===== config.mk =====
export PLATFORM = ihp-sg13g2
export DESIGN_NAME = sha_nonce_sequencer_flat
export DESIGN_NICKNAME = d
export VERILOG_FILES = /design/src/rtl/sha_nonce_sequencer_if.sv /design/src/rtl/sha_nonce_sequencer.sv /design/src/flat_wrapper.sv
export SDC_FILE = /design/constraint.sdc
export NUM_CORES = 1
export LEC_CHECK = 0
export ABC_CLOCK_PERIOD_IN_PS = 1700
export BUFFER_PORTS_ARGS = -buffer_cell sg13g2_buf_4
export CORE_ASPECT_RATIO = 0.9
export CORE_MARGIN = 20
export CORE_UTILIZATION = 38
export DETAILED_ROUTE_END_ITERATION = 8
export PLACE_DENSITY = 0.57
export SKIP_LAST_GASP = 1
export SLEW_MARGIN = 15
export SYNTH_ARGS = -nofsm -noshare
export SYNTH_HDL_FRONTEND = slang
export SYNTH_SLANG_ARGS = --single-unit

===== constraint.sdc =====
create_clock -name clk -period 1.7 [get_ports clk]
set_input_delay 0.34 -clock clk [delete_from_list [all_inputs] [get_ports clk]]
set_output_delay 0.34 -clock clk [all_outputs]
set_load 0.03 [all_outputs]

===== src/rtl/sha_nonce_sequencer_if.sv =====
// Core-side stream between sequencer and SHA-256 core:
// valid/newblock/w toward the core, stall and results back.
interface sha_nonce_sequencer_if;
  logic        valid;
  logic        newblock;
  logic [31:0] w;
  logic        stall;
  logic        result_valid;
  logic        result_hit;

  modport master (
    output valid, newblock, w,
    input  stall, result_valid, result_hit
  );

  modport slave (
    input  valid, newblock, w,
    output stall, result_valid, result_hit
  );
endinterface


===== src/rtl/sha_nonce_sequencer.sv =====
// Nonce sweep sequencer: streams one padded 16-word block per
// nonce into the SHA-256 core and matches results to nonces.
// Ports: clk, rst (sync, active-high); job_* dispatcher handshake;
// abort; core (stream + results, master modport); hit_valid/
// hit_nonce; busy; done; err_underflow (sticky).
// Option: SHA_SEQ_STOP_ON_HIT_EN makes a hit in ISSUE act as abort.
module sha_nonce_sequencer #(
  parameter int INFLIGHT_DEPTH = 8
) (
  input  logic        clk,
  input  logic        rst,
  input  logic        job_valid,
  output logic        job_ready,
  input  logic [31:0] job_w0,
  input  logic [31:0] job_w1,
  input  logic [31:0] job_w2,
  input  logic [31:0] job_nonce_start,
  input  logic [31:0] job_nonce_end,
  input  logic        abort,
  sha_nonce_sequencer_if.master core,
  output logic        hit_valid,
  output logic [31:0] hit_nonce,
  output logic        busy,
  output logic        done,
  output logic        err_underflow
);

  localparam int AW = $clog2(INFLIGHT_DEPTH);
  localparam int CW = AW + 1;

  typedef enum logic [1:0] {
    IDLE,
    ISSUE,
    DRAIN
  } state_t;

  state_t      state, st_n;
  logic [3:0]  idx, idx_n;
  logic [31:0] nonce, nonce_n;
  logic [31:0] nend, nend_n;
  logic [31:0] w0, w1, w2;
  logic [31:0] w0_n, w1_n, w2_n;
  logic        abort_pend, abort_n;

  logic [31:0]   mem [INFLIGHT_DEPTH];
  logic [AW-1:0] wp, rp;
  logic [CW-1:0] cnt, cnt_n;

  logic        consume, push, pop;
  logic        hit_stop, valid_n;
  logic [31:0] word_n;

  always_comb begin
    consume = core.valid & ~core.stall;
    push    = consume & (idx == 4'd15);
    pop     = core.result_valid & (cnt != '0);
    cnt_n   = cnt + CW'(push) - CW'(pop);
`ifdef SHA_SEQ_STOP_ON_HIT_EN
    hit_stop = pop & core.result_hit & (state == ISSUE);
`else
    hit_stop = 1'b0;
`endif
    st_n    = state;
    idx_n   = idx;
    nonce_n = nonce;
    nend_n  = nend;
    w0_n    = w0;
    w1_n    = w1;
    w2_n    = w2;
    abort_n = abort_pend;
    unique case (state)
      IDLE: begin
        if (job_valid) begin
          st_n    = ISSUE;
          idx_n   = 4'd0;
          nonce_n = job_nonce_start;
          nend_n  = job_nonce_end;
          w0_n    = job_w0;
          w1_n    = job_w1;
          w2_n    = job_w2;
          abort_n = 1'b0;
        end
      end
      ISSUE: begin
        abort_n = abort_pend | abort | hit_stop;
        if (consume) begin
          if (idx == 4'd15) begin
            idx_n = 4'd0;
            if ((nonce == nend) || abort_n)
              st_n = DRAIN;
            else
              nonce_n = nonce + 32'd1;
          end else begin
            idx_n = idx + 4'd1;
          end
        end else if ((idx == 4'd0) && abort_n) begin
          // word 0 not yet taken: no block is owed
          st_n = DRAIN;
        end
      end
      DRAIN: begin
        if (cnt == '0)
          st_n = IDLE;
      end
      default: st_n = IDLE;
    endcase

    // word 0 waits for a free in-flight slot
    valid_n = (st_n == ISSUE) &
              ((idx_n != 4'd0) |
               (cnt_n < CW'(INFLIGHT_DEPTH)));

    unique case (idx_n)
      4'd0:    word_n = w0_n;
      4'd1:    word_n = w1_n;
      4'd2:    word_n = w2_n;
      4'd3:    word_n = nonce_n;
      4'd4:    word_n = 32'h8000_0000;
      4'd15:   word_n = 32'h0000_0280;
      default: word_n = 32'h0;
    endcase
  end

  always_ff @(posedge clk) begin
    if (push)
      mem[wp] <= nonce;
  end

  always_ff @(posedge clk) begin
    if (rst) begin
      state         <= IDLE;
      idx           <= 4'd0;
      nonce         <= '0;
      nend          <= '0;
      w0            <= '0;
      w1            <= '0;
      w2            <= '0;
      abort_pend    <= 1'b0;
      wp            <= '0;
      rp            <= '0;
      cnt           <= '0;
      core.valid    <= 1'b0;
      core.newblock <= 1'b0;
      core.w        <= '0;
      hit_valid     <= 1'b0;
      hit_nonce     <= '0;
      busy          <= 1'b0;
      done          <= 1'b0;
      job_ready     <= 1'b1;
      err_underflow <= 1'b0;
    end else begin
      state      <= st_n;
      idx        <= idx_n;
      nonce      <= nonce_n;
      nend       <= nend_n;
      w0         <= w0_n;
      w1         <= w1_n;
      w2         <= w2_n;
      abort_pend <= abort_n;
      cnt        <= cnt_n;
      if (push)
        wp <= wp + AW'(1);
      if (pop)
        rp <= rp + AW'(1);
      core.valid    <= valid_n;
      core.newblock <= valid_n & (idx_n == 4'd0);
      core.w        <= (st_n == ISSUE) ? word_n : '0;
      hit_valid     <= pop & core.result_hit;
      if (pop & core.result_hit)
        hit_nonce <= mem[rp];
      busy      <= (st_n != IDLE);
      job_ready <= (st_n == IDLE);
      done      <= (state == DRAIN) & (st_n == IDLE);
      if (core.result_valid & (cnt == '0))
        err_underflow <= 1'b1;
    end
  end

endmodule


===== src/flat_wrapper.sv =====
// flat-port wrapper written by rule: the top's interface ports become plain ports
module sha_nonce_sequencer_flat 
#(
  parameter int INFLIGHT_DEPTH = 8
)
  (clk, rst, job_valid, job_ready, job_w0, job_w1, job_w2, job_nonce_start, job_nonce_end, abort, hit_valid, hit_nonce, busy, done, err_underflow, core_valid, core_newblock, core_w, core_stall, core_result_valid, core_result_hit);
  sha_nonce_sequencer_if core_i ();
  input  logic clk;
  input  logic rst;
  input  logic job_valid;
  output logic job_ready;
  input  logic [31:0] job_w0;
  input  logic [31:0] job_w1;
  input  logic [31:0] job_w2;
  input  logic [31:0] job_nonce_start;
  input  logic [31:0] job_nonce_end;
  input  logic abort;
  output logic hit_valid;
  output logic [31:0] hit_nonce;
  output logic busy;
  output logic done;
  output logic err_underflow;
  output wire logic [$bits(core_i.valid)-1:0] core_valid;
  output wire logic [$bits(core_i.newblock)-1:0] core_newblock;
  output wire logic [$bits(core_i.w)-1:0] core_w;
  input wire logic [$bits(core_i.stall)-1:0] core_stall;
  input wire logic [$bits(core_i.result_valid)-1:0] core_result_valid;
  input wire logic [$bits(core_i.result_hit)-1:0] core_result_hit;
  assign core_valid = core_i.valid;
  assign core_newblock = core_i.newblock;
  assign core_w = core_i.w;
  assign core_i.stall = core_stall;
  assign core_i.result_valid = core_result_valid;
  assign core_i.result_hit = core_result_hit;
  sha_nonce_sequencer #(.INFLIGHT_DEPTH(INFLIGHT_DEPTH)) u_core (.clk(clk), .rst(rst), .job_valid(job_valid), .job_ready(job_ready), .job_w0(job_w0), .job_w1(job_w1), .job_w2(job_w2), .job_nonce_start(job_nonce_start), .job_nonce_end(job_nonce_end), .abort(abort), .core(core_i), .hit_valid(hit_valid), .hit_nonce(hit_nonce), .busy(busy), .done(done), .err_underflow(err_underflow));
endmodule

* After elaboration in Yosys (flattened, before gate mapping)
Memories as Yosys holds them, arrays and structs flattened. A register that Yosys moved wholly into a read port is not among the register bits.
Index checks and enable logic that the tools add are counted.
** Storage, ports and cells
- Output and inout port bits :: 71
- Bits in registers :: 216
- Memories :: 1
- Memory bits (writable) :: 256
- Word-level logic and storage cells :: 91
- Input port bits :: 167
** Memories
- u_core.mem :: depth 8, width 32, rd ports 1, clocked after memory_dff 1, write ports 1, line sha_nonce_sequencer.sv:45 : logic [31:0] mem [INFLIGHT_DEPTH];
** Cells by class
- Order comparisons :: 1
- Bitwise operators :: 12
- Equal/unequal tests :: 11
- Add/subtract/negate cells :: 6
- Mux-type cells :: 27
- Reduce and logical (&&, ||, !) cells :: 14
** Operators by type and width (number)
- 32-bit two-way mux :: 10
- 32-bit case mux with 6 select lines :: 1
- 32-bit case mux with 2 select lines :: 1
- 32-bit by 1-bit adder with 32-bit output (second input constant) :: 1
- 32-bit == test :: 1
- 4-bit zero test :: 3
- 2-bit two-way mux :: 6
- 4-bit two-way mux :: 3
- 1-bit AND :: 8
- 4-bit by 2-bit == test with 1-bit output (second input constant) :: 2
- 4-bit == test (second input constant) :: 2
- 4-bit case mux with 2 select lines :: 1
- 4-bit nonzero test :: 2
- 3-bit by 1-bit adder with 3-bit output (second input constant) :: 2
- 2-bit case mux with 3 select lines :: 1
- 4-bit by 1-bit adder with 4-bit output :: 1
- 4-bit by 1-bit adder with 4-bit output (second input constant) :: 1
- 2-bit by 1-bit == test with 1-bit output (second input constant) :: 2
- 4-bit by 1-bit == test with 1-bit output (second input constant) :: 1
- 4-bit by 3-bit == test with 1-bit output (second input constant) :: 1
- 2-bit zero test :: 2
- 4-bit < comparator (second input constant) :: 1
- 2-bit AND reduction :: 2
- 2-bit nonzero test :: 2
- 10 further kinds :: 14

* Logic depth before layout (Yosys ltp)
Gate-level depths: netlist (run 1).
- Depth after elaboration :: 9
- Mapped depth :: 13
- Mapped depth without buffers :: 7

* Worst setup path after synthesis (run 1)
No wires, ideal clock.
- Path kind :: in2reg
- Start point :: in job_valid
- End point :: reg, netlist name u_core.core.w[13]
- Buffers on the path :: 5
- Stages on the path :: 10
- Setup slack :: 0.078 ns
- Library setup time :: 0.127 ns
- Data arrival time :: 1.494 ns
- Data required time :: 1.573 ns
- Cell sequence :: buf_4 -> nand2b_1 -> buf_4 -> nor2_1 -> buf_2 -> buf_2 -> buf_2 -> mux2_1 -> a221oi_1 -> a21oi_2
** Between the ends
- Word-level cells in the longest chain between the ends :: 5
** Ends and longest elaborated chain
- start: declaration :: line flat_wrapper.sv:10 : input logic job_valid;
- branches (longest 5 deep; another with 32-bit case mux with 6 select lines)
Parallel ways; which one is timed is not known.
A chain may end at the register's enable or synchronous reset.

* Worst setup path after layout (run 1)
- Start point :: reg, netlist name u_core.core.valid
- End point :: reg, netlist name u_core.core.w[31]
** Between the ends
- Word-level cells in the longest chain between the ends :: 6
** Ends and longest elaborated chain
- 1-bit AND (*) :: line sha_nonce_sequencer.sv:54 : consume = core.valid & ~core.stall;
- branches (longest 5 deep; another with 32-bit case mux with 6 select lines)
Every way passes the cells marked *.

==> results_dict.tcl, run 1 <==
set metrics [dict create \
    outcome "finished, violations left" \
    synthTopCellsByCount "504 x dfrbpq_1, 241 x nand2_1, 229 x mux2_1, 170 x o21ai_1, 144 x nor2_1" \
    start_util 0.3842 \
    criticalPathCategory "reg2reg" \
    nFillCells 6420 \
    finalHoldViolCount 0 \
    critPathRequiredTime_ps 1930 \
    crit_arrival_ps 1930 \
    num_tap_cells 0 \
    p_leak_nw 3964 \
    tightestPinTransition_ps 322.6 \
    num_io_pins 238 \
    setup_viol 1 \
    area_growth_pct 32.21 \
    firstDrtPassIters 5 \
    cts_sinks 504 \
    period_needed_ps 1703 \
    cts_made_buffers 80 \
    power_density_nw_per_um2 496.4 \
    post-place-ws_ps -167.6 \
    final_antenna_net_count 0 \
    die_h_um 364.7 \
    ys.flop_type "dfrbpq_1" \
    overflow 0 \
    drv_slew 0 \
    nets 3479 \
    drive_above_1_share 0.1818 \
    yosys.cell_count.top_type "dfrbpq_1" \
    setup_slack_ps -2.558 \
    violations "max-fanout violations, negative setup slack" \
    wl_metal2_um 54690 \
    drtIter0Drc 799 \
    rsz0062_at_grt "true" \
    worstSetupStartpointType "flip-flop" \
    cp-startpoint "u_core.core.valid" \
    ys_seq_area_frac 0.5548 \
    cts_tree "done" \
    syn_area_um2 44500 \
    post-route-period-util 1.002 \
    coreArea_um2 115800 \
    diodes 0 \
    regToRegStartpoint "u_core.core.valid" \
    wl_metal4_um 1933 \
    max_slew_margin 0.8713 \
    fp.dieW_um 400.7 \
    synth_top_area_share 0.5548 \
    clockBufferDepth 3 \
    drv_fanout 1 \
    synth-simple-area-share 0.1346 \
    row_count 85 \
    grt_max_degree 17 \
    netlist_instances 2239 \
    grt_antenna_before_repair 0 \
    drcViolationCount 0 \
    synth-xor-area-share 0.01468 \
    via_count 18890 \
    cp_max_fo 3 \
    yosys_warnings 1 \
    ys_ff_latch 504 \
    synth.distinct_cells 40 \
    track_usage 0.09167 \
    place_congestion 0.5225 \
    port_buffers 237 \
    fin_cells 3311 \
    ir_worst_vdd_mv 12.67 \
    worstHoldStart "job_w0[3]" \
    cts.htree.levels 4 \
    dieArea_um2 146100 \
    cts-root-buf "buf_16" \
    synth-compound-area-share 0.09158 \
    synthMuxAreaShare 0.1482 \
    finish.utilization 0.5080 \
    viasPerCell 5.704 \
    wl_metal3_um 48760 \
    dp_cells 3156 \
    avgSynthCellArea_um2 19.88 \
    synth_comb_area_leader "multiplexers" \
    clk_pin_slew_ps 30 \
    grt_pass1_vias 19730 \
    drt-wirelength-per-cell_um 31.83 \
    wl_um 105400 \
    end_kind "flip-flop" \
    clock_latency_ps 360 \
    dpl.hpwl_um 84660 \
    maxCapViolCount 0 \
    hold_class "in2reg" \
    synth_area_leaders "dfrbpq_1 55%, mux2_1 9.3%, mux4_1 5.5%" \
    fmax_mhz 587.4 \
    grt_pass1_wl_um 152400 \
    yosysTopAreaCell "dfrbpq_1" \
    fin_skew_ps 48.58 \
]
-- cell families (layout without fill, tap and decap cells) --
logic type,Yosys count,count (layout)
simple gates,701,701
flops,504,504
xor+xnor,45,45
mux,293,293
compound gates,409,409
buf+inv,286,855
other cells,1,504
-- placed cells by master, fill, tap and decap left out, types with 9 or more instances in the layout --
cell	instances
a21oi_1	135
a21oi_2	28
a221oi_1	22
a22oi_1	47
and2_1	106
buf_1	293
buf_16	92
buf_2	76
buf_4	286
buf_8	54
dfrbpq_1	489
dfrbpq_2	15
dlygate4sd3_1	20
inv_1	32
mux2_1	228
mux4_1	64
nand2_1	238
nand2b_1	12
nand3_1	30
nand4_1	15
nor2_1	138
nor2b_1	36
nor3_1	22
nor4_1	17
nor4_2	13
o21ai_1	170
or4_1	9
tiehi	504
xor2_1	37
-- cell type report --
class | count | area (um^2) | share of cell area
inverters | 34 | 188.7 | 0.003207
flip-flops and latches | 504 | 24720 | 0.4201
tie cells | 504 | 3658 | 0.06217
repair buffers | 740 | 9067 | 0.1541
multi-input cells | 1448 | 17530 | 0.2980
clock buffers | 81 | 3674 | 0.06245
-- sequential cells by signal, indices dropped and copies added (netlist names), 2 cells and up --
register          count
u_core.mem          256
u_core.wp             3
u_core.idx            4
u_core.w2            32
u_core.w1            32
u_core.nend          32
u_core.cnt            4
u_core.hit_nonce     32
u_core.w0            32
u_core.rp             3
u_core.core.w        32
u_core.state          2
u_core.nonce         32
-- critical path, cell delays in order (launching register included) --
cell and delay [ps]:
dfrbpq_2 210, nand3b_1 160, buf_1 100, buf_2 90, buf_8 80, o21ai_1 110, nand4_1 180, buf_1 120
buf_1 70, buf_1 80, buf_1 80, buf_1 80, nor2_2 60, a22oi_1 90, a21oi_2 80
-- metrics by stage --
step | TNS (ps) | hold WS (ps) | power [W] | cell area, um^2
finish | -2.558 | 193.9 | 0.02920 | 58840
global route | -3620 | 6.515 | 0.02999 | 58840
CTS | -4.667 | 107.2 | 0.02921 | 57600
detailed placement | -8617 | 275.1 | 0.01868 | 53870
global placement | -6344 | 271.0 | 0.01866 | 53870
floorplan | 0 | 262.2 | 0.01780 | 48150
-- power by group --
part / switching (W) / total, W / internal, W
Clock: 0.00359 / 0.0105 / 0.00692
Combinational: 0.00112 / 0.00205 / 0.000932
Sequential: 0.000140 / 0.0166 / 0.0165
-- path summary, 6_finish.rpt --
path / end / slack, ps / cells after the start
max: u_core.core.w[31] / -3 / 14
min: u_core.w0[3] / 190 / 3
max reg2reg: u_core.core.w[31] / -3 / 14
min reg2reg: u_core.mem[5][25] / 280 / 2
-- layer usage --
layer,vias up,global-route usage,share of wire
Metal3,342,0.1576,0.46
Metal2,8670,0.2140,0.52
Metal5,-,0,0.00011
Metal1,9871,-,-
Metal4,4,0.0001442,0.018
-- repair_timing --
action / CTS / global route
pin swaps: 3 / 44
gates resized for setup: 5 / 98
setup buffers: 4 / 51
hold buffers: 0 / 20
endpoints found under the hold margin: 0 / 20
setup endpoints to repair: 35 / 326
No activity file was read; power rests on OpenSTA's default activity.
==> run 2, diff against run 1 <==
--- a/config.mk
+++ b/config.mk
@@ -10,6 +10,7 @@
 export CORE_ASPECT_RATIO = 0.9
 export CORE_MARGIN = 20
 export CORE_UTILIZATION = 38
+export CTS_BUF_LIST = sg13g2_buf_8
 export DETAILED_ROUTE_END_ITERATION = 8
 export PLACE_DENSITY = 0.57
 export SKIP_LAST_GASP = 1
==> results_dict.tcl, run 2 (synthesized netlist as in run 1, its figures left out) <==
set metrics [dict create \
    dp_cells 3156 \
    diodes 0 \
    coreArea_um2 115800 \
    crit_arrival_ps 1920 \
    post-place-ws_ps -167.6 \
    max_slew_margin 0.8745 \
    setup_viol 0 \
    finish.utilization 0.4855 \
    rsz0062_at_grt "true" \
    clock_latency_ps 390 \
    nets 3428 \
    track_usage 0.09166 \
    crit_slowest_cell "a221oi_1" \
    critPathMaxStageDelay_ps 220 \
    fmax_mhz 600.0 \
    fin_tns_setup_ps 0 \
    grt_pass1_vias 19670 \
    num_tap_cells 0 \
    start_util 0.3842 \
    final_cell_area_um2 56230 \
    row_count 85 \
    cts_tree "done" \
    nFillCells 6642 \
    port_buffers 237 \
    final_antenna_net_count 0 \
    violations "max-fanout violations" \
    postCtsHoldBufs 0 \
    worstReg2RegEnd "u_core.nonce[29]" \
    r2r_slack_ps 30 \
    worstHoldStart "job_nonce_end[7]" \
    worstSetupStartpointType "flip-flop" \
    cp-startpoint "u_core.nend[15]" \
    setup_slack_ps 33.46 \
    power_density_nw_per_um2 447.0 \
    drtIter0Drc 858 \
    regMostFlops "u_core.mem" \
    seq_area_um2 24720 \
    grt_antenna_before_repair 0 \
    fin_skew_ps 17.41 \
    p_leak_nw 4050 \
    wl_metal2_um 54200 \
    ir_worst_vdd_mv 21.85 \
    hold_class "in2reg" \
    placed_cell_area_um2 53870 \
    period_needed_ps 1667 \
    dpl.hpwl_um 84660 \
    criticalPathCategory "reg2reg" \
    layout_common_cells "504 x tiehi, 488 x dfrbpq_1, 286 x buf_4, 279 x buf_1, 240 x nand2_1" \
    finalHoldViolCount 0 \
    regToRegStartpoint "u_core.nend[15]" \
    cts-root-buf "buf_8" \
    num_io_pins 238 \
    cp_max_fo 4 \
    clockBufferDepth 3 \
    outcome "finished, violations left" \
    post-route-period-util 0.9803 \
    area_growth_pct 26.36 \
    largest_register_ffs 256 \
    overflow 0 \
    whs_path_depth 3 \
    cts_sinks 504 \
    viasPerCell 5.728 \
    worstPathCellList "xor2_1, nor4_2, buf_2, and4_1, a21oi_1, buf_2, a221oi_1, buf_1, buf_1, nor2_2, a21oi_1" \
    tightestPinTransition_ps 314.7 \
    wl_metal3_um 48430 \
    via_count 18670 \
    end_kind "flip-flop" \
    fin_cells 3260 \
    multi_input_area_um2 17490 \
    maxCapViolCount 0 \
    firstDrtPassIters 4 \
    drv_slew 0 \
    wl_um 104400 \
    critPathRequiredTime_ps 1960 \
    drcViolationCount 0 \
    layout_commonest_cell "tiehi" \
    dieArea_um2 146100 \
    drt-wirelength-per-cell_um 32.02 \
    fp.dieW_um 400.7 \
    drv_fanout 1 \
    place_congestion 0.5225 \
    cts.htree.levels 4 \
    drive_above_1_share 0.1770 \
    die_h_um 364.7 \
    grt_max_degree 17 \
    cts_made_buffers 80 \
    min_to "u_core.nend[7]" \
    wl_metal4_um 1730 \
    rr_worst_depth 11 \
    clk_pin_slew_ps 40 \
    grt_pass1_wl_um 152400 \
]
run 2: cell types whose count changed in the layout (fill, tap and decap cells not counted), sizes merged:
cell	previous run	this run
buf	801	770
dlygate4sd3	20	0
run 2: final cells by class:
type | instances | area share
timing repair buffer | 689 | 0.1470
multi-input combinational | 1448 | 0.3110
inverter | 34 | 0.003356
tie | 504 | 0.06505
sequential | 504 | 0.4396
clock buffer | 81 | 0.03398
run 2: timing repair:
| action | 4_1_cts | 5_1_grt |
|---|---|---|
| endpoints found under the hold margin | 0 | 0 |
| pin swaps | 5 | 32 |
| resized for setup | 6 | 59 |
| setup buffers | 5 | 18 |
| gates cloned | 0 | 0 |
| endpoints found under the setup margin | 40 | 132 |
run 2: through the flow:
step | total power [W] | hold slack, ps
4_1_cts | 0.02517 | 61.55
3_5_place_dp | 0.01868 | 275.1
6_report | 0.02514 | 133.7
2_1_floorplan | 0.01780 | 262.2
5_1_grt | 0.02585 | 71.09
3_3_place_gp | 0.01866 | 271.0
run 2: worst max-delay path by stage:
stage | to | slack (ps) | cells after the start
final | u_core.nonce[29] | 30 | 11
after detailed placement | u_core.core.w[11] | -170 | 10
after global placement | u_core.core.w[29] | -120 | 9
after CTS | u_core.core.w[29] | -10 | 8
after global routing | u_core.core.w[29] | -30 | 8
after floorplan | u_core.core.w[13] | 80 | 10
run 2: routing by layer:
| layer | vias up | share of wire | track usage |
|---|---|---|---|
| Metal5 | - | 0.000038 | 0 |
| Metal1 | 9761 | - | - |
| Metal2 | 8616 | 0.52 | 0.2152 |
| Metal3 | 293 | 0.46 | 0.1565 |
| Metal4 | 2 | 0.017 | 0.0002307 |
run 2: worst max-delay path, delay by kind of cell, from the launching register on:
kind	cells	cell delay [ps]
flops	1	210
simple gates	3	390
xor+xnor	1	120
buf+inv	4	440
compound gates	3	370
run 2: report_power, final:
group          internal (W)  total, W  switching (W)
logic              0.000887   0.00199        0.00110
clock network       0.00351   0.00655        0.00304
registers            0.0165    0.0166       0.000140
total                0.0209    0.0251        0.00428
==> run 3, diff against run 2 <==
--- a/config.mk
+++ b/config.mk
@@ -11,8 +11,9 @@
 export CORE_MARGIN = 20
 export CORE_UTILIZATION = 38
 export CTS_BUF_LIST = sg13g2_buf_8
+export CTS_CLUSTER_DIAMETER = 40
 export DETAILED_ROUTE_END_ITERATION = 8
-export PLACE_DENSITY = 0.57
+export PLACE_DENSITY = 0.69
 export SKIP_LAST_GASP = 1
 export SLEW_MARGIN = 15
 export SYNTH_ARGS = -nofsm -noshare
==> results_dict.tcl, run 3 (synthesized netlist as in run 1, its figures left out) <==
set metrics [dict create \
    dpl.hpwl_um 81730 \
    cp-startpoint "u_core.nonce[0]" \
    tightestPinTransition_ps 300.3 \
    period_needed_ps 1690 \
    crit_arrival_ps 1940 \
    overflow 0 \
    wl_um 101300 \
    num_io_pins 238 \
    drcViolationCount 0 \
    maxCapViolCount 0 \
    hold_class "in2reg" \
    die_h_um 364.7 \
    fmax_mhz 591.7 \
    drt-wirelength-per-cell_um 29.90 \
    coreArea_um2 115800 \
    track_usage 0.08852 \
    worstReg2RegEnd "u_core.nonce[17]" \
    final_antenna_net_count 0 \
    p_leak_nw 3993 \
    endpoint "u_core.nonce[17]" \
    violations "max-fanout violations" \
    rr_worst_depth 11 \
    fin_skew_ps 15.25 \
    firstDrtPassIters 4 \
    start_util 0.3842 \
    dp_cells 3160 \
    cp_max_fo 3 \
    cts.htree.levels 4 \
    layout_commonest_cell "tiehi" \
    grt_max_degree 17 \
    grt_util_metal4 0.0005478 \
    row_count 85 \
    grt-busiest-layer "Metal2" \
    clock_latency_ps 390 \
    num_tap_cells 0 \
    setup_viol 0 \
    largest_register_ffs 256 \
    worstSetupStartpointType "flip-flop" \
    regMostFlops "u_core.mem" \
    clk_pin_slew_ps 30 \
    whs_ps 123.4 \
    cts_made_buffers 115 \
    drv_slew 0 \
    max_slew_margin 0.8802 \
    dieArea_um2 146100 \
    fin_cells 3388 \
    diodes 0 \
    criticalPathCategory "reg2reg" \
    grt_pass1_wl_um 148300 \
    nets 3470 \
    cts-root-buf "buf_8" \
    drive_above_1_share 0.1989 \
    finalHoldViolCount 0 \
    outcome "finished, violations left" \
    drtIter0Drc 803 \
    regToRegStartpoint "u_core.nonce[0]" \
    wl_metal4_um 2068 \
    layout_common_cells "504 x tiehi, 483 x dfrbpq_1, 292 x buf_1, 283 x buf_4, 240 x nand2_1" \
    port_buffers 237 \
    placed_cell_area_um2 53690 \
    rsz0062_at_grt "true" \
    fp.dieW_um 400.7 \
    power_w 0.02898 \
    final_cell_area_um2 58090 \
    power_density_nw_per_um2 498.8 \
    wl_metal3_um 47410 \
    finish.utilization 0.5016 \
    ir_worst_vdd_mv 10.28 \
    post-route-period-util 0.9942 \
    cts_sinks 504 \
    cts_tree "done" \
    viasPerCell 5.528 \
    postCtsHoldBufs 0 \
    metal2_usage 0.2030 \
    drv_fanout 1 \
    wl_metal2_um 51690 \
    grt_antenna_before_repair 0 \
    via_count 18730 \
    place_congestion 0.5225 \
    end_kind "flip-flop" \
    grtUsagemetal3 0.1545 \
    grt_pass1_vias 19650 \
    clockBufferDepth 3 \
    r2r_slack_ps 10 \
    critPathRequiredTime_ps 1950 \
    area_growth_pct 30.54 \
]
## run 3: changes by cell type in the layout (fill, tap and decap cells not counted), moves of 5 or more
cell | previous run | this run
buf_8 | 130 | 192
inv_1 | 32 | 51
inv_4 | 0 | 18
inv_2 | 2 | 18
buf_1 | 279 | 292
inv_8 | 0 | 7
dfrbpq_1 | 488 | 483
dfrbpq_2 | 16 | 21
## run 3: layer usage
| layer | share of wire | up-vias |
|---|---|---|
| Metal4 | 0.020 | 8 |
| Metal1 | - | 9930 |
| Metal3 | 0.47 | 336 |
| Metal2 | 0.51 | 8454 |
| Metal5 | 0.0012 | - |
## run 3: metrics by stage
step / setup WS, ps / TNS, ps
2_1_floorplan: 78.37 / 0
3_3_place_gp: -152.7 / -6514
3_5_place_dp: -201.0 / -10930
4_1_cts: -18.45 / -18.45
5_1_grt: -67.04 / -341.6
6_report: 9.861 / 0
## run 3: power by group
group / internal, W / switching (W)
clock: 0.00636 / 0.00393
sequential: 0.0165 / 0.000143
combinational: 0.000948 / 0.00111
total: 0.0238 / 0.00519
## run 3: what timing repair did
| item | 4_1_cts | 5_1_grt |
|---|---|---|
| endpoints found under the setup margin | 41 | 104 |
| cloned | 0 | 0 |
| pin swaps | 7 | 48 |
| setup buffers | 4 | 23 |
| gates resized for setup | 20 | 47 |
## run 3: worst min-delay path by stage
| stage | from | to | slack, ps | cells after the start |
|---|---|---|---|---|
| after CTS | job_w0[3] | u_core.w0[3] | 70 | 3 |
| after global placement | u_core.mem[5][5] | u_core.mem[5][5] | 270 | 2 |
| after floorplan | u_core.mem[1][0] | u_core.mem[1][0] | 260 | 2 |
| after detailed placement | u_core.mem[5][16] | u_core.mem[5][16] | 280 | 2 |
| final | job_nonce_end[22] | u_core.nend[22] | 120 | 3 |
| after global routing | job_nonce_end[3] | u_core.nend[3] | 40 | 3 |
## run 3: critical path, stage by stage, from the launching register on
cell and delay [ps]:
dfrbpq_2 230, buf_8 90, and4_1 170, nand3_1 110
nand2b_2 140, a21o_1 150, buf_8 90, buf_8 80
nor2_2 70, buf_2 100, nand4_1 150, a221oi_1 160
## run 3: cell type report
class	instances	area (um^2)
Timing Repair Buffer	696	8159
Clock inverter	60	544.3
Inverter	34	186.9
Sequential cell	504	24730
Clock buffer	142	3349
Fill cell	6442	57730
Tie cell	504	3658
Multi-Input combinational cell	1448	17470
